### src/rtl/sine_ctrl_pkg.sv
// Shared types and helpers for the sine-sum sweep sequencer.
package sine_ctrl_pkg;

    typedef enum logic [1:0] {IDLE, LOAD, DWELL, PAUSED} state_t;

    localparam int DELTA_W = 12;
    localparam logic [DELTA_W-1:0] DELTA_MAX = 12'hFFF;

    // Unsigned add that sticks at DELTA_MAX instead of wrapping.
    function automatic logic [DELTA_W-1:0] sat_add(input logic [DELTA_W-1:0] a,
                                                   input logic [DELTA_W-1:0] b);
        logic [DELTA_W:0] s;
        s = {1'b0, a} + {1'b0, b};
        return s[DELTA_W] ? DELTA_MAX : s[DELTA_W-1:0];
    endfunction

endpackage

### src/rtl/sine_sweep_next.sv
// Combinational next-point calculation for the sweep: one step toward stop,
// clamped so that neither overshoot nor underflow can pass the stop value.
module sine_sweep_next #(
    parameter int DW = 12
) (
    input  logic [DW-1:0] cur,
    input  logic [DW-1:0] stop,
    input  logic [DW-1:0] step,
    input  logic          up,
    output logic [DW-1:0] nxt,
    output logic          last
);

    logic [DW:0] sum;
    logic [DW:0] diff;

    always_comb begin
        sum  = {1'b0, cur} + {1'b0, step};
        diff = {1'b0, cur} - {1'b0, step};
        nxt  = stop;
        if (up) begin
            if (sum <= {1'b0, stop})
                nxt = sum[DW-1:0];
        end else begin
            // diff[DW] set means the subtraction went below zero
            if (!diff[DW] && (diff[DW-1:0] >= stop))
                nxt = diff[DW-1:0];
        end
        last = (cur == stop);
    end

endmodule

### src/rtl/sine_sweep_ctrl.sv
// Sweeps the two-tone phase increments from start to stop, holding each point
// for a dwell time; one-shot or looped, with pause and abort.
module sine_sweep_ctrl
    import sine_ctrl_pkg::*;
#(
    parameter int DW = 12,
    parameter int CW = 16
) (
    input  logic          clk,
    input  logic          rst,
    input  logic          start,
    input  logic          abort,
    input  logic          pause,
    input  logic          cfg_loop,
    input  logic [DW-1:0] cfg_start_a,
    input  logic [DW-1:0] cfg_stop_a,
    input  logic [DW-1:0] cfg_step,
    input  logic [DW-1:0] cfg_offset_b,
    input  logic [CW-1:0] cfg_dwell,
    output logic [DW-1:0] delta_a,
    output logic [DW-1:0] delta_b,
    output logic          delta_upd,
    output logic          busy,
    output logic          done,
    output logic          wrap,
    output logic [DW-1:0] step_idx
);

    state_t        state;
    logic [CW-1:0] cnt;

    // Configuration captured at start; a sweep never sees later cfg changes.
    logic [DW-1:0] sh_start;
    logic [DW-1:0] sh_stop;
    logic [DW-1:0] sh_step;
    logic [DW-1:0] sh_offset;
    logic [CW-1:0] sh_dwell_m1;
    logic          sh_loop;
    logic          sh_up;

    logic [DW-1:0] nxt_a;
    logic          at_last;

    sine_sweep_next #(.DW(DW)) u_next (
        .cur  (delta_a),
        .stop (sh_stop),
        .step (sh_step),
        .up   (sh_up),
        .nxt  (nxt_a),
        .last (at_last)
    );

    always_ff @(posedge clk) begin
        if (rst) begin
            state       <= IDLE;
            cnt         <= '0;
            sh_start    <= '0;
            sh_stop     <= '0;
            sh_step     <= '0;
            sh_offset   <= '0;
            sh_dwell_m1 <= '0;
            sh_loop     <= 1'b0;
            sh_up       <= 1'b0;
            delta_a     <= '0;
            delta_b     <= '0;
            delta_upd   <= 1'b0;
            busy        <= 1'b0;
            done        <= 1'b0;
            wrap        <= 1'b0;
            step_idx    <= '0;
        end else begin
            delta_upd <= 1'b0;
            done      <= 1'b0;
            wrap      <= 1'b0;
            if (abort && state != IDLE) begin
                state     <= IDLE;
                busy      <= 1'b0;
                delta_a   <= '0;
                delta_b   <= '0;
                step_idx  <= '0;
                delta_upd <= 1'b1;
            end else begin
                case (state)
                    IDLE: begin
                        if (start && !abort) begin
                            sh_start    <= cfg_start_a;
                            sh_stop     <= cfg_stop_a;
                            sh_step     <= (cfg_step == '0) ? DW'(1) : cfg_step;
                            sh_offset   <= cfg_offset_b;
                            sh_dwell_m1 <= (cfg_dwell == '0) ? '0 : cfg_dwell - 1'b1;
                            sh_loop     <= cfg_loop;
                            sh_up       <= (cfg_stop_a >= cfg_start_a);
                            busy        <= 1'b1;
                            state       <= LOAD;
                        end
                    end
                    LOAD: begin
                        delta_a   <= sh_start;
                        delta_b   <= sat_add(sh_start, sh_offset);
                        delta_upd <= 1'b1;
                        step_idx  <= '0;
                        cnt       <= sh_dwell_m1;
                        state     <= DWELL;
                    end
                    DWELL, PAUSED: begin
                        // The counter is frozen exactly on cycles where pause is high.
                        if (pause) begin
                            state <= PAUSED;
                        end else begin
                            state <= DWELL;
                            if (cnt != '0) begin
                                cnt <= cnt - 1'b1;
                            end else if (at_last) begin
                                if (sh_loop) begin
                                    delta_a   <= sh_start;
                                    delta_b   <= sat_add(sh_start, sh_offset);
                                    delta_upd <= 1'b1;
                                    wrap      <= 1'b1;
                                    step_idx  <= '0;
                                    cnt       <= sh_dwell_m1;
                                end else begin
                                    done  <= 1'b1;
                                    busy  <= 1'b0;
                                    state <= IDLE;
                                end
                            end else begin
                                delta_a   <= nxt_a;
                                delta_b   <= sat_add(nxt_a, sh_offset);
                                delta_upd <= 1'b1;
                                step_idx  <= step_idx + 1'b1;
                                cnt       <= sh_dwell_m1;
                            end
                        end
                    end
                    default: state <= IDLE;
                endcase
            end
        end
    end

endmodule

### config.mk
export PLATFORM = ihp-sg13g2
export DESIGN_NAME = sine_sweep_ctrl
export DESIGN_NICKNAME = d
export VERILOG_FILES = /design/src/rtl/sine_ctrl_pkg.sv /design/src/rtl/sine_sweep_next.sv /design/src/rtl/sine_sweep_ctrl.sv
export SDC_FILE = /design/constraint.sdc
export NUM_CORES = 1
export LEC_CHECK = 0
export BUFFER_PORTS_ARGS = -buffer_cell sg13g2_buf_4
export CAP_MARGIN = 20
export CORE_ASPECT_RATIO = 2
export CORE_UTILIZATION = 30
export DETAILED_ROUTE_END_ITERATION = 16
export PLACE_DENSITY = 0.47
export SYNTH_ARGS = -nofsm -noshare
export SYNTH_HDL_FRONTEND = slang
export SYNTH_SLANG_ARGS = --single-unit
### constraint.sdc
create_clock -name clk -period 10.1 [get_ports clk]
set_input_delay 1.01 -clock clk [delete_from_list [all_inputs] [get_ports clk]]
set_output_delay 1.01 -clock clk [all_outputs]
set_load 0.02 [all_outputs]
### ihp-sg13g2_excerpts/config.mk
# Excerpt of ihp-sg13g2/config.mk
# A value set with ?= is a default, which the design's own settings replace.
export DONT_USE_CELLS += \
sg13g2_lgcp_1 \
sg13g2_sighold \
sg13g2_slgcp_1 \
sg13g2_dfrbp_2
export MIN_ROUTING_LAYER    ?= Metal2
export MAX_ROUTING_LAYER    ?= Metal5
### ihp-sg13g2_excerpts/tech.lef
# Excerpt of ihp-sg13g2/lef/sg13g2_tech.lef
LAYER Metal1
  TYPE ROUTING ;
  DIRECTION HORIZONTAL ;
  PITCH 0.42 ;
  WIDTH 0.16 ;
END Metal1
LAYER Metal2
  TYPE ROUTING ;
  DIRECTION VERTICAL ;
  PITCH 0.48 ;
  WIDTH 0.20 ;
END Metal2
LAYER Metal3
  TYPE ROUTING ;
  DIRECTION HORIZONTAL ;
  PITCH 0.42 ;
  WIDTH 0.20 ;
END Metal3
LAYER Metal4
  TYPE ROUTING ;
  DIRECTION VERTICAL ;
  PITCH 0.48 ;
  WIDTH 0.20 ;
END Metal4
LAYER Metal5
  TYPE ROUTING ;
  DIRECTION HORIZONTAL ;
  PITCH 0.42 ;
  WIDTH 0.20 ;
END Metal5
# Excerpt of ihp-sg13g2/lef/sg13g2_stdcell.lef
SITE CoreSite
  CLASS CORE ;
  SIZE 0.48 BY 3.78 ;
END CoreSite
### ihp-sg13g2_excerpts/setRC.tcl
# Excerpt of ihp-sg13g2/setRC.tcl
# Resistance in kohm and capacitance in pF, per um of wire. Final timing uses extracted values instead.
set_layer_rc -layer Metal2 -resistance 2.53519E-03 -capacitance 1.69121E-04
set_layer_rc -layer Metal3 -resistance 1.54329E-03 -capacitance 1.82832E-04
set_layer_rc -layer Metal4 -resistance 6.31424E-04 -capacitance 1.66454E-04
set_layer_rc -layer Metal5 -resistance 6.84051E-04 -capacitance 8.57431E-05
set_wire_rc -signal -resistance 2.07259E-03 -capacitance 1.73072E-04
set_wire_rc -clock -resistance 2.48603E-03 -capacitance 1.44812E-04
### ihp-sg13g2_excerpts/cells.lib
/* An excerpt, not the whole library; the values are those that the flow read. Cells: for some kinds
   of gate, the type with the most instances after synthesis of the first run. Some cells of the
   worst setup path after layout of the first run are included. Some of that path's arcs have their
   delay table, in full. Of an arc's conditions, only those that set its delay on the path are kept.
   Further tables are examples, with their first few index points only. Everything else is left out.
   */
/* ihp-sg13g2/lib/sg13g2_stdcell_typ_1p20V_25C.lib */
library (sg13g2_stdcell_typ_1p20V_25C) {
  delay_model : table_lookup;
  capacitive_load_unit (1,pf);
  leakage_power_unit : "1pW";
  time_unit : "1ns";
  voltage_unit : "1V";
  nom_temperature : 25;
  nom_voltage : 1.2;
  operating_conditions (sg13g2_stdcell_typ_1p20V_25C) {
    process : 1;
    temperature : 25;
    voltage : 1.2;
  }
  lu_table_template (TIMING_DELAY_7x7ds1) {
    variable_1 : input_net_transition;
    variable_2 : total_output_net_capacitance;
  }
  power_lut_template (passive_POWER_7x1ds1) {
    variable_1 : input_transition_time;
  }
  cell (sg13g2_a21oi_1) {
    area : 9.072;
    pin (Y) {
      direction : "output";
      function : "!((A1*A2)+B1)";
      timing () {
        related_pin : "A1";
        timing_sense : negative_unate;
        timing_type : combinational;
        cell_rise (TIMING_DELAY_7x7ds1) {
          index_1 ("0.0186, 0.0966, 0.174, 0.3294, 0.6408, 1.263, 2.5074");
          index_2 ("0.001, 0.0234, 0.039, 0.0648, 0.108, 0.18, 0.3");
          values ( \
            "0.0469102, 0.178703, 0.268736, 0.417645, 0.666346, 1.08112, 1.77306", \
            "0.0726478, 0.211162, 0.301619, 0.450773, 0.700058, 1.11469, 1.80719", \
            "0.0867366, 0.238452, 0.33006, 0.479457, 0.728737, 1.14493, 1.8359", \
            "0.104241, 0.286579, 0.384197, 0.536899, 0.787412, 1.20277, 1.8944", \
            "0.123357, 0.362764, 0.476565, 0.644055, 0.90416, 1.32262, 2.015", \
            "0.142695, 0.469674, 0.613915, 0.814119, 1.10644, 1.5496, 2.25152", \
            "0.167298, 0.610371, 0.806202, 1.06678, 1.42268, 1.93598, 2.69387" \
          );
        }
      }
    }
    pin (A1) {
      direction : "input";
      capacitance : 0.00301392;
    }
    pin (A2) {
      direction : "input";
      capacitance : 0.00304949;
    }
    pin (B1) {
      direction : "input";
      capacitance : 0.00287829;
    }
  }
  cell (sg13g2_dfrbpq_1) {
    area : 48.9888;
    cell_leakage_power : 510.516;
    pin (Q) {
      direction : "output";
      function : "IQ";
      timing () {
        related_pin : "CLK";
        timing_sense : non_unate;
        timing_type : rising_edge;
        cell_rise (TIMING_DELAY_7x7ds1) {
          index_1 ("0.0186, 0.0966, 0.174, 0.3294, 0.6408, 1.263, 2.5074");
          index_2 ("0.001, 0.0234, 0.039, 0.0648, 0.108, 0.18, 0.3");
          values ( \
            "0.156312, 0.221556, 0.264872, 0.336742, 0.456284, 0.655461, 0.98727", \
            "0.193883, 0.259702, 0.303134, 0.374646, 0.494267, 0.693571, 1.02603", \
            "0.219552, 0.28525, 0.328671, 0.400172, 0.519756, 0.718981, 1.05283", \
            "0.258003, 0.323679, 0.367198, 0.438686, 0.558207, 0.75734, 1.0894", \
            "0.313349, 0.378983, 0.422406, 0.494019, 0.613563, 0.812697, 1.14462", \
            "0.389671, 0.455303, 0.498808, 0.570266, 0.689911, 0.889149, 1.22102", \
            "0.492522, 0.55849, 0.601935, 0.673454, 0.793027, 0.992345, 1.32417" \
          );
        }
      }
    }
    pin (CLK) {
      direction : "input";
      capacitance : 0.00276968;
      internal_power () {
        rise_power (passive_POWER_7x1ds1) {
          index_1 ("0.0186, 0.0966");
          values ( \
            "0.0110468, 0.0106605" \
          );
        }
      }
    }
    pin (D) {
      direction : "input";
      capacitance : 0.00141962;
    }
    pin (RESET_B) {
      direction : "input";
      capacitance : 0.00508666;
    }
    ff (IQ,IQN) {
      clear : "RESET_B'";
      clocked_on : "CLK";
      next_state : "D";
    }
  }
  cell (sg13g2_mux2_1) {
    area : 18.144;
    pin (X) {
      direction : "output";
      function : "(!S*A0)+(S*A1)";
      timing () {
        related_pin : "S";
        timing_sense : negative_unate;
        timing_type : combinational;
        when : "(A0 * !A1)";
        cell_fall (TIMING_DELAY_7x7ds1) {
          index_1 ("0.0186, 0.0966, 0.174, 0.3294, 0.6408, 1.263, 2.5074");
          index_2 ("0.001, 0.0234, 0.039, 0.0648, 0.108, 0.18, 0.3");
          values ( \
            "0.138607, 0.204684, 0.240811, 0.299048, 0.395457, 0.555442, 0.821987", \
            "0.171992, 0.237997, 0.274246, 0.332492, 0.428918, 0.58914, 0.855724", \
            "0.193266, 0.259153, 0.295551, 0.353757, 0.450214, 0.610351, 0.876965", \
            "0.223782, 0.289763, 0.326061, 0.384371, 0.480781, 0.640974, 0.90745", \
            "0.268417, 0.334422, 0.370815, 0.429111, 0.525507, 0.685743, 0.952196", \
            "0.330238, 0.396961, 0.433315, 0.491585, 0.588106, 0.748273, 1.01484", \
            "0.412935, 0.481315, 0.517845, 0.576458, 0.672935, 0.833431, 1.0999" \
          );
        }
      }
    }
    pin (A0) {
      direction : "input";
      capacitance : 0.00278055;
    }
    pin (A1) {
      direction : "input";
      capacitance : 0.00288461;
    }
    pin (S) {
      direction : "input";
      capacitance : 0.00505031;
    }
  }
  cell (sg13g2_nand2_1) {
    area : 7.2576;
    cell_leakage_power : 81.2456;
    pin (Y) {
      direction : "output";
      function : "!(A*B)";
    }
    pin (A) {
      direction : "input";
      capacitance : 0.00288593;
    }
    pin (B) {
      direction : "input";
      capacitance : 0.00297812;
    }
  }
  cell (sg13g2_nor2_1) {
    area : 7.2576;
    cell_leakage_power : 82.9235;
    pin (Y) {
      direction : "output";
      function : "!(A+B)";
    }
    pin (A) {
      direction : "input";
      capacitance : 0.00304068;
    }
    pin (B) {
      direction : "input";
      capacitance : 0.00291906;
    }
  }
}
Yosys cells after proc, flatten, opt, wreduce, memory -nomap -nowiden
Index checks and enable logic that the tools add are counted.
{ "word_totals": {"output_inout_bits": 40, "regBits": 124, "word_cells": 105} }
{ "op_classes": {"n_lt_le_gt_ge": 3, "bitwise": 3, "n_mux": 46, "addsub": 7, "n_eq_ne": 11, "reduce_logical": 19} }
{ "op_table": {"columns": ["cell", "n"], "rows": [
  ["two-way mux 12 bit", 18],
  ["two-way mux 16 bit", 5],
  ["one-hot mux 12 bit (2 select lines)", 3],
  ["adder 12 x 12 -> 13 bit", 3],
  ["one-hot mux 16 bit (2 select lines)", 1],
  ["subtractor 16 x 1 -> 16 bit, second input constant", 2],
  ["greater-or-equal comparator 12 bit", 2],
  ["logical NOT 16 bit", 1],
  ["nonzero test 16 bit", 1],
  ["<= comparator 13 x 12 -> 1 bit", 1],
  ["subtractor 12 x 12 -> 13 bit", 1],
  ["adder 12 x 1 -> 12 bit, second input constant", 1],
  ["== test 12 bit", 1],
  ["logical NOT 12 bit", 1],
  ["two-way mux 1 bit", 11],
  ["two-way mux 2 bit", 5],
  ["inequality test 2 bit, second input constant", 5],
  ["AND reduction 4 bit", 2],
  ["one-hot mux 2 bit (3 select lines)", 1],
  ["AND reduction 6 bit", 1],
  ["nonzero test 2 bit", 3],
  ["OR reduction 6 bit", 1],
  ["== test 2 bit, second input constant", 2],
  ["inequality test 4 bit, second input constant", 1],
  ["other kinds (9)", 16]
]} }

Depth between registers and ports, before layout
Gate-level depths: netlist of the first run.
{ "depth": {"ltp_word": 11, "mapped_depth": 30} }

By module
From an unflattened synthesis of the first run, not the netlist that was laid out.
{ "unflattened": {"hier_cells": 1312, "hier_area_um2": 17286.5} }
{ "by_module_without_submodules": {"columns": ["module", "seq_area_each_um2", "cells_each", "instances", "area_each_um2"], "rows": [
  ["sine_sweep_ctrl", 6074.6, 929, 1, 13420.4],
  ["sine_sweep_next", 0.0, 383, 1, 3866.1]
]} }

Worst setup path before layout of the first run
OpenSTA, ideal clock, no wires.
{ "synth_path": {"path_type": "register to register", "start": "reg delta_a[2]", "end": "reg delta_b[10]", "stages_incl_launch_ff": 29, "slack_ns": 6.522, "path_buffers": 6, "setup_ns": 0.138, "arrival_ns": 3.440, "path_cell_list": "dfrbpq_1 -> buf_8 -> or2_1 -> buf_4 -> and4_1 -> buf_4 -> a22oi_1 -> buf_4 -> o21ai_1 -> mux2_1 -> nor4_1 -> o21ai_1 -> nand3_1 -> and3_1 -> buf_2 -> mux2_1 -> and2_1 -> a221oi_1 -> buf_4 -> nand3_1 -> nand4_1 -> nand4_1 -> nand4_1 -> nand3_1 -> a221oi_1 -> a21oi_1 -> nor2_1 -> xnor2_1 -> a221oi_1"} }
{ "synth_via": {"elab_chain_len": 11, "word_cells_on_any_way": 18} }
{ "synth_rtl": {"columns": ["element", "line_no", "rtl"], "rows": [
  ["start: declaration", "sine_sweep_ctrl.sv:20", "output logic [DW-1:0] delta_a,"],
  ["start signal: assignment", "sine_sweep_ctrl.sv:98", "delta_a <= sh_start;"],
  ["start signal: assignment", "sine_sweep_ctrl.sv:115", "delta_a <= sh_start;"],
  ["start signal: assignment", "sine_sweep_ctrl.sv:127", "delta_a <= nxt_a;"],
  ["subtractor 12 x 12 -> 13 bit", "sine_sweep_next.sv:19", "diff = {1'b0, cur} - {1'b0, step};"],
  ["greater-or-equal comparator 12 bit / logical NOT 1 bit (equally long branches)", "sine_sweep_next.sv:26", "if (!diff[DW] && (diff[DW-1:0] >= stop))"],
  ["logical AND 1 bit", "sine_sweep_next.sv:26", null],
  ["two-way mux 12 bit", "sine_sweep_next.sv:26", null],
  ["two-way mux 12 bit", "sine_sweep_next.sv:21", "if (up) begin"],
  ["adder 12 x 12 -> 13 bit", "sine_ctrl_pkg.sv:13", "s = {1'b0, a} + {1'b0, b};"],
  ["two-way mux 12 bit", "sine_ctrl_pkg.sv:14", "return s[DELTA_W] ? DELTA_MAX : s[DELTA_W-1:0];"],
  ["two-way mux 12 bit", "sine_sweep_ctrl.sv:113", "end else if (at_last) begin"],
  ["two-way mux 12 bit", "sine_sweep_ctrl.sv:111", "if (cnt != '0) begin"],
  ["two-way mux 12 bit", "sine_sweep_ctrl.sv:107", "if (pause) begin"],
  ["one-hot mux 12 bit (2 select lines)", "sine_sweep_ctrl.sv:83", "case (state)"],
  ["end signal: assignment", "sine_sweep_ctrl.sv:99", "delta_b <= sat_add(sh_start, sh_offset);"],
  ["end signal: assignment", "sine_sweep_ctrl.sv:116", "delta_b <= sat_add(sh_start, sh_offset);"],
  ["end signal: assignment", "sine_sweep_ctrl.sv:128", "delta_b <= sat_add(nxt_a, sh_offset);"],
  ["end: declaration", "sine_sweep_ctrl.sv:21", "output logic [DW-1:0] delta_b,"]
]} }
Parallel ways exist; a longest one is shown, timed or not. The select of a mux whose other input is x is not followed.
A chain may end at the register's enable or synchronous reset.

Final worst setup path of the first run
{ "layout_path": {"start": "reg delta_a[4]", "end": "reg delta_b[2]"} }
Same word-level chain as after synthesis.

Use of the excerpt's cells after synthesis of the first run
{ "synth_cells_by_type": {"columns": ["cell_type", "n", "area_um2"], "rows": [
  ["nand2_1", 212, 1538.6],
  ["dfrbpq_1", 124, 6074.6],
  ["nor2_1", 123, 892.7],
  ["a21oi_1", 105, 952.6],
  ["mux2_1", 33, 598.8],
  ["types not in the excerpt (31)", 743, 7600.5],
  ["total", 1340, 17657.7]
]} }

Worst setup path after layout of the first run, arc by arc
Extracted parasitics: loads include the wires, and delays are computed at the effective capacitance, not at the whole load.
{ "layout_launch": {"path_type": "register to register", "launch_clock_arrival_ns": 0.2912} }
{ "layout_arcs": {"columns": ["cell_type", "pins", "edges", "input_wire_delay_ns", "input_slew_ns", "fanout", "load_cap_pF", "cell_delay_ns", "out_arrival_ns"], "rows": [
  ["dfrbpq_1", "CLK->Q", "rise->rise", 0.0000, 0.0191, 5, 0.0345, 0.2520, 0.5432],
  ["buf_1", "A->X", "rise->rise", 0.0010, 0.1450, 6, 0.0238, 0.1635, 0.7077],
  ["a22oi_1", "B2->Y", "rise->fall", 0.0003, 0.1036, 1, 0.0044, 0.0784, 0.7864],
  ["o21ai_1", "A2->Y", "fall->rise", 0.0000, 0.0760, 7, 0.0284, 0.2770, 1.0634],
  ["a22oi_1", "A2->Y", "rise->fall", 0.0003, 0.3034, 5, 0.0401, 0.3358, 1.3994],
  ["o21ai_1", "A1->Y", "fall->rise", 0.0014, 0.2689, 6, 0.0372, 0.4120, 1.8128],
  ["nand3_1", "B->Y", "rise->fall", 0.0010, 0.3972, 3, 0.0122, 0.2264, 2.0403],
  ["a21oi_1", "A1->Y", "fall->rise", 0.0001, 0.1658, 2, 0.0083, 0.1340, 2.1744],
  ["nor3_1", "A->Y", "rise->fall", 0.0001, 0.0994, 2, 0.0084, 0.0819, 2.2564],
  ["a221oi_1", "B1->Y", "fall->rise", 0.0001, 0.0536, 2, 0.0090, 0.1796, 2.4361],
  ["and3_1", "C->X", "rise->rise", 0.0001, 0.1759, 5, 0.0242, 0.2330, 2.6692],
  ["buf_1", "A->X", "rise->rise", 0.0002, 0.1107, 8, 0.0410, 0.2018, 2.8711],
  ["mux2_1", "S->X", "rise->fall", 0.0010, 0.1722, 1, 0.0031, 0.1990, 3.0712],
  ["and2_1", "B->X", "fall->fall", 0.0000, 0.0397, 1, 0.0032, 0.0768, 3.1479],
  ["a221oi_1", "C1->Y", "fall->rise", 0.0000, 0.0248, 5, 0.0252, 0.2436, 3.3915],
  ["nand3_1", "A->Y", "rise->fall", 0.0002, 0.3674, 2, 0.0097, 0.1933, 3.5850],
  ["nand4_1", "D->Y", "fall->rise", 0.0001, 0.1523, 2, 0.0110, 0.1211, 3.7062],
  ["nand4_1", "D->Y", "rise->fall", 0.0002, 0.0887, 4, 0.0178, 0.2420, 3.9484],
  ["nand4_1", "C->Y", "fall->rise", 0.0003, 0.2259, 1, 0.0037, 0.1035, 4.0521],
  ["nand3_1", "B->Y", "rise->fall", 0.0000, 0.0751, 4, 0.0189, 0.1849, 4.2370],
  ["a221oi_1", "A1->Y", "fall->rise", 0.0002, 0.1771, 1, 0.0037, 0.1800, 4.4172],
  ["or3_1", "A->X", "rise->rise", 0.0000, 0.1206, 3, 0.0136, 0.1526, 4.5698],
  ["a22oi_1", "B2->Y", "rise->fall", 0.0002, 0.0662, 6, 0.0365, 0.2075, 4.7775],
  ["nor2_2", "B->Y", "fall->rise", 0.0011, 0.2389, 6, 0.0316, 0.2085, 4.9870],
  ["a221oi_1", "B2->Y", "rise->fall", 0.0003, 0.1765, 1, 0.0036, 0.1142, 5.1015]
]} }
{ "layout_path_end": {"arrival_ns": 5.1015, "required_time_ns": 10.2609, "slack_ns": 5.1594} }

==> impl_metrics.env, run 1 <==
export IMPL_wl_metal2_mm=27.8
export IMPL_setup_violations=0
export IMPL_reg2regPathDepth=24
export IMPL_fin_area_um2=21800
export IMPL_tritoncts="done"
export IMPL_vias_per_cell=6.23
export IMPL_coreArea_um2=58100
export IMPL_seqCellArea_um2=6070
export IMPL_yosys_area_share_simple_pct=28.9
export IMPL_cts_buffers_inserted=49
export IMPL_rsz0062_at_grt="no"
export IMPL_slew_headroom_pct=75.9
export IMPL_fp_dieW_um=207
export IMPL_yosysSeqAreaShare_pct=34.4
export IMPL_antenna_cells=0
export IMPL_dp_hpwl_mm=40.0
export IMPL_hold_path_class="reg -> reg"
export IMPL_drv_fanout=1
export IMPL_grt_ovfl_total=0
export IMPL_grt_util_all_layers_pct=8.19
export IMPL_worst_pin_slew_ns=0.603
export IMPL_root_buffer="buf_16"
export IMPL_max_freq_mhz=202
export IMPL_postSynthCellCount=1340
export IMPL_highest_layer="Metal5"
export IMPL_cts_setup_buffers=0
export IMPL_vias=9799
export IMPL_start_kind="flip-flop"
export IMPL_htree_num_levels=5
export IMPL_path_delay_family="compound AO/OA/AOI/OAI gates"
export IMPL_hold_depth=1
export IMPL_hold_viol=0
export IMPL_power_density_nw_per_um2=90.7
export IMPL_worst_hold_startpoint="sh_loop"
export IMPL_wirelength_mm=47.7
export IMPL_multi_input_area_um2=10100
export IMPL_fill_cells=3849
export IMPL_grt_start_max_net_pins=17
export IMPL_finalCriticalPeriod_ns=4.94
export IMPL_status="finished, violations left"
export IMPL_ys_ff_latch=124
export IMPL_start_util_pct=30.4
export IMPL_synth_compound_area_share_pct=17.8
export IMPL_final_util_pct=37.5
export IMPL_avgSynthCellArea_um2=13.2
export IMPL_port_buffers=109
export IMPL_r2r_slack_ns=5.16
export IMPL_crit_chain="buf_1 -> a22oi_1 -> o21ai_1 -> a22oi_1 -> o21ai_1 -> nand3_1 -> a21oi_1 -> nor3_1 -> a221oi_1 -> and3_1 -> buf_1 -> mux2_1 -> and2_1 -> a221oi_1 -> nand3_1 -> nand4_1 -> nand4_1 -> nand4_1 -> nand3_1 -> a221oi_1 -> or3_1 -> a22oi_1 -> nor2_2 -> a221oi_1"
export IMPL_cp_end_kind="flip-flop"
export IMPL_metal3_length_mm=16.6
export IMPL_drcViolationCount=0
export IMPL_muxShareOfSynthArea_pct=3.39
export IMPL_synth_area_leader_cell="dfrbpq_1"
export IMPL_crit_top_cell="a221oi_1"
export IMPL_cp_num_buf_inv=2
export IMPL_reg2reg_to="delta_b[2]"
export IMPL_antenna_found_initial=0
export IMPL_p_total_mw=1.98
export IMPL_min_to="done"
export IMPL_synth_distinct_cells=36
export IMPL_critPathMaxStageDelay_ns=0.41
export IMPL_cellLeakagePower_nw=2380
export IMPL_irDropWorstVdd_v=0.00187
export IMPL_clock_skew_ns=0.0170
export IMPL_max_cap_viol_count=0
export IMPL_fin_nets=1642
export IMPL_route_metal4_wl_mm=3.22
export IMPL_syn_to_final_growth_pct=23.5
export IMPL_pin_count=110
export IMPL_worst_path_max_delay_cell="o21ai_1"
export IMPL_path_max_fanout=8
export IMPL_place_inst=1521
export IMPL_clkSlewWorstSetupHoldPaths_ns=0.02
export IMPL_wl_per_cell_um=30.3
export IMPL_grt_pass1_vias=9411
export IMPL_worstPathRequired_ns=10.26
export IMPL_hold_buffers=0
export IMPL_nWellTaps=0
export IMPL_tns_ns=0
export IMPL_synth_warnings=1
export IMPL_rr_startpoint="delta_a[4]"
export IMPL_drtIter0Drc=682
export IMPL_maxSlewViolCount=0
export IMPL_ant_nets=0
export IMPL_first_pass_iters=4
export IMPL_synthTopCellsByArea="dfrbpq_1 (34%), nand2_1 (8.7%), a21oi_1 (5.4%), nor2_1 (5.1%), xnor2_1 (4.8%)"
export IMPL_gp_congestion=0.503
export IMPL_cts_resized=0
export IMPL_die_area_um2=78100
export IMPL_layout_drive_gt1_share_pct=10.7
export IMPL_timing_final_crit_share_pct=48.9
export IMPL_grt_pass1_wl_mm=70.2
export IMPL_crit_type="reg -> reg"
export IMPL_critical_path_arrival_ns=5.10
export IMPL_placed_area_um2=19600
export IMPL_post_synth_top_area_fraction_pct=34.4
export IMPL_dieHeight_um=378
export IMPL_synth_cell_area_um2=17700
export IMPL_synthXorXnorAreaFrac_pct=7.40
export IMPL_rows=90
export IMPL_cts_buffer_depth=3
export IMPL_clk_latency_ns=0.30
export IMPL_clock_sinks=124
export IMPL_synth_comb_area_leader="simple AND/OR/NAND/NOR gates"
export IMPL_crit_start="delta_a[4]"
export IMPL_final_cells=1574
export IMPL_violations="fanout limit"
## per-layer routing
metal | global-route usage [%] | vias to the layer above
Metal5 | 0 | -
Metal4 | 0.578 | 2
Metal3 | 10.1 | 355
Metal2 | 23.4 | 4464
Metal1 | - | 4978
## worst reg2reg max path: stages, from the launching register on
cell	delay [ns]
dfrbpq_1	0.25
buf_1	0.16
a22oi_1	0.08
o21ai_1	0.28
a22oi_1	0.34
o21ai_1	0.41
nand3_1	0.23
a21oi_1	0.13
nor3_1	0.08
a221oi_1	0.18
and3_1	0.23
buf_1	0.20
mux2_1	0.20
and2_1	0.08
a221oi_1	0.24
nand3_1	0.19
nand4_1	0.12
nand4_1	0.24
nand4_1	0.10
nand3_1	0.18
a221oi_1	0.18
or3_1	0.15
a22oi_1	0.21
nor2_2	0.21
a221oi_1	0.11
## worst max path at each step
| stage | to | slack (ns) | cells past startpoint |
|---|---|---|---|
| floorplan | delta_b[10] | 6.52 | 28 |
| global placement | delta_b[2] | 5.48 | 24 |
| detailed placement | delta_b[2] | 5.26 | 24 |
| CTS | delta_b[4] | 5.27 | 24 |
| global route | delta_b[5] | 4.78 | 24 |
| finish | delta_b[2] | 5.16 | 24 |
## cell type report
| cell class | count | area share [%] |
|---|---|---|
| repair buffers | 187 | 9.85 |
| multi-input cells | 1031 | 46.5 |
| clock buffers | 49 | 10.2 |
| inverters | 55 | 1.37 |
| clock inverters | 4 | 0.0998 |
| flip-flops and latches | 124 | 27.8 |
| tie cells | 124 | 4.13 |
## logic make-up after synthesis
group                  after synthesis
flip-flops                         124
other                                1
buffers and inverters              184
AND/OR/NAND/NOR                    604
multiplexers                        33
AO/OA/AOI/OAI                      304
XOR/XNOR                            90
## cells in the final DEF, fill, tap and decap left out, types with 8 or more instances in the layout
| cell | instances |
|---|---|
| buf_4 | 109 |
| and2_1 | 22 |
| inv_1 | 59 |
| nor3_1 | 35 |
| or3_1 | 12 |
| nand2b_1 | 44 |
| or2_1 | 23 |
| nand2_1 | 212 |
| tiehi | 124 |
| nand3_1 | 48 |
| a221oi_1 | 37 |
| xor2_1 | 32 |
| mux2_1 | 33 |
| and3_1 | 15 |
| nand4_1 | 12 |
| o21ai_1 | 90 |
| a21o_1 | 21 |
| buf_16 | 49 |
| nor4_1 | 8 |
| xnor2_1 | 58 |
| nor2b_1 | 27 |
| dfrbpq_1 | 124 |
| a22oi_1 | 48 |
| nor2_1 | 123 |
| buf_1 | 78 |
| a21oi_1 | 105 |
## registers in the layout, summed over array words and instances, names as in the netlist, 2 cells and up
register	count
sh_stop	12
delta_b	12
sh_dwell_m1	16
sh_offset	12
step_idx	12
delta_a	12
sh_start	12
cnt	16
state	2
sh_step	12
## power breakdown
part	internal, mW	switching, mW
Combinational	0.124	0.200
Clock	0.702	0.234
Sequential	0.696	0.0205
## cells in the mapped netlist
| library cell | instances |
|---|---|
| nand2_1 | 212 |
| dfrbpq_1 | 124 |
| nor2_1 | 123 |
| a21oi_1 | 105 |
| buf_1 | 93 |
| o21ai_1 | 90 |
| xnor2_1 | 58 |
| inv_1 | 55 |
| a22oi_1 | 48 |
| nand3_1 | 48 |
| nand2b_1 | 44 |
| a221oi_1 | 37 |
| nor3_1 | 35 |
| mux2_1 | 33 |
| xor2_1 | 32 |
| nor2b_1 | 27 |
| or2_1 | 23 |
| and2_1 | 22 |
| a21o_1 | 21 |
| buf_2 | 21 |
| and3_1 | 15 |
| nand4_1 | 12 |
| or3_1 | 12 |
| buf_4 | 10 |
| nor4_1 | 8 |
| and4_1 | 7 |
| nand3b_1 | 6 |
| buf_8 | 5 |
| a21oi_2 | 3 |
| nor2_2 | 3 |
| or4_1 | 3 |
| nand2_2 | 1 |
| nor2b_2 | 1 |
| nor3_2 | 1 |
| or3_2 | 1 |
| tiehi | 1 |
## per-stage QoR
step                      hold WS (ns)  worst slack, ns
after detailed placement         0.290             5.26
after floorplan                  0.250             6.52
after global routing             0.291             4.78
after global placement           0.288             5.48
final                            0.290             5.16
after CTS                        0.273             5.27
Power figures use the tool's default switching activity.
==> inputs of run 2 (changes only) <==
- PLACE_DENSITY: 0.47 -> 0.49
- clock period: 10.1 -> 4.1 ns (I/O delays scaled with it)
==> run 2 against run 1 <==
The flow still finishes with violations (fanout limit). First-iteration DRC count increased by 0.73%. Cell count grew 7.9%. Worst setup slack worse by 4.9 ns. Routed wire length is 5.1% higher. Sequential share of layout area down 1.3 points. Clock power rose by 150%. Via count is 5.9% higher. Critical path type unchanged. Largest cell class unchanged.
==> impl_metrics.env, run 2 (synthesis results as in run 1) <==
export IMPL_wirelength_mm=50.2
export IMPL_antenna_cells=0
export IMPL_pin_count=110
export IMPL_layout_drive_gt1_share_pct=13.4
export IMPL_vias=10400
export IMPL_ant_nets=0
export IMPL_antenna_found_initial=0
export IMPL_worst_pin_slew_ns=0.522
export IMPL_drcViolationCount=0
export IMPL_status="finished, violations left"
export IMPL_drtIter0Drc=687
export IMPL_maxSlewViolCount=0
export IMPL_fin_nets=1767
export IMPL_setup_violations=0
export IMPL_violations="fanout limit"
export IMPL_start_util_pct=30.4
export IMPL_dieHeight_um=378
export IMPL_syn_to_final_growth_pct=29.9
export IMPL_port_buffers=109
export IMPL_grt_pass1_vias=9807
export IMPL_nWellTaps=0
export IMPL_critical_path_arrival_ns=4.03
export IMPL_first_pass_iters=4
export IMPL_path_max_fanout=7
export IMPL_seqCellArea_um2=6100
export IMPL_grt_ovfl_total=0
export IMPL_grt_start_max_net_pins=17
export IMPL_rows=90
export IMPL_cts_buffer_depth=3
export IMPL_wl_per_cell_um=29.5
export IMPL_irDropWorstVdd_v=0.00808
export IMPL_largest_registers="cnt (16), sh_dwell_m1 (16)"
export IMPL_clkSlewWorstSetupHoldPaths_ns=0.02
export IMPL_cellLeakagePower_nw=2310
export IMPL_max_cap_viol_count=0
export IMPL_cts_buffers_inserted=49
export IMPL_multi_input_area_um2=10200
export IMPL_hold_viol=0
export IMPL_crit_type="reg -> reg"
export IMPL_tritoncts="done"
export IMPL_final_util_pct=39.5
export IMPL_dp_hpwl_mm=42.1
export IMPL_fill_cells=3809
export IMPL_clk_latency_ns=0.30
export IMPL_max_freq_mhz=258
export IMPL_start_kind="flip-flop"
export IMPL_gp_congestion=0.507
export IMPL_htree_num_levels=5
export IMPL_clock_skew_ns=0.0114
export IMPL_vias_per_cell=6.11
export IMPL_critPathMaxStageDelay_ns=0.25
export IMPL_clock_sinks=124
export IMPL_hold_buffers=0
export IMPL_grt_pass1_wl_mm=73.8
export IMPL_timing_final_crit_share_pct=94.6
export IMPL_coreArea_um2=58100
export IMPL_grt_util_all_layers_pct=8.61
export IMPL_worst_path_max_delay_cell="or3_2"
export IMPL_drv_fanout=1
export IMPL_crit_top_cell="a221oi_1"
export IMPL_worstPathRequired_ns=4.26
export IMPL_fp_dieW_um=207
export IMPL_finalCriticalPeriod_ns=3.88
export IMPL_hold_slack_ns=0.289
export IMPL_root_buffer="buf_16"
export IMPL_final_common_cell="nand2_1"
export IMPL_cp_end_kind="flip-flop"
export IMPL_die_area_um2=78100
export IMPL_power_density_nw_per_um2=217
export IMPL_slew_headroom_pct=79.2
export IMPL_hold_path_class="in -> reg"
export IMPL_final_cell_mix="nand2_1 (210), buf_1 (170), tiehi (124), nor2_1 (121), buf_4 (114)"
-- run 2: cell count changes in the layout (fill, tap and decap cells not counted), moves of 3 or more --
cell	change
buf_2	+25
dfrbpq_2	+14
buf_4	+5
buf_1	+92
dfrbpq_1	-14
buf_8	+3
-- run 2: worst paths after layout --
check                       start            to  slack, ns  depth (start not counted)
setup / recovery       sh_step[0]   delta_b[10]       0.22                         28
hold / removal    cfg_offset_b[5]  sh_offset[5]       0.29                          3
setup reg to reg       sh_step[0]   delta_b[10]       0.22                         28
hold reg to reg            cnt[9]        cnt[9]       0.30                          2
-- run 2: cell type report --
class | count | share of cell area, %
repair buffers | 312 | 13.9
tie cells | 124 | 3.92
multi-input cells | 1031 | 44.5
flip-flops and latches | 124 | 26.6
clock buffers | 49 | 9.69
inverters | 55 | 1.30
clock inverters | 4 | 0.0949
-- run 2: metrics by stage --
stage | cell area [um^2] | total power, mW | worst slack (ns) | TNS (ns) | std cells
4_1_cts | 22500 | 4.97 | 0.0605 | 0 | 1657
5_1_grt | 22900 | 5.18 | -0.0349 | -0.181 | 1699
3_3_place_gp | 20200 | 2.65 | 0.134 | 0 | 1604
6_report | 22900 | 4.99 | 0.221 | 0 | 1699
2_1_floorplan | 18600 | 2.34 | 0.522 | 0 | 1463
3_5_place_dp | 20200 | 2.65 | 0.0804 | 0 | 1604
-- run 2: where the power goes --
group | switching [mW] | total [mW] | internal, mW
Combinational | 0.539 | 0.919 | 0.380
Clock | 0.570 | 2.30 | 1.73
Sequential | 0.0507 | 1.77 | 1.72
Total | 1.16 | 4.99 | 3.83
-- run 2: routing by layer --
layer / wire length [um] / part of all wire [%] / up-vias / track usage [%]
Metal1: - / - / 5247 / -
Metal2: 30600 / 61 / 4755 / 25.6
Metal3: 16100 / 32 / 380 / 9.99
Metal4: 3420 / 6.8 / 0 / 0.495
Metal5: 0 / 0 / - / 0
-- run 2: critical path, delay by kind of cell (launching register included) --
kind | cells | cell delay, ns
DFF | 1 | 0.21
and+or+nand+nor | 5 | 0.78
buffers and inverters | 7 | 0.72
AOI/OAI and AO/OA | 15 | 1.88
muxes | 1 | 0.16
-- run 2: timing repair --
item                                    in CTS  in global routing
gates resized for setup                      0                 42
setup buffers                                0                 44
endpoints found under the setup margin       0                 14
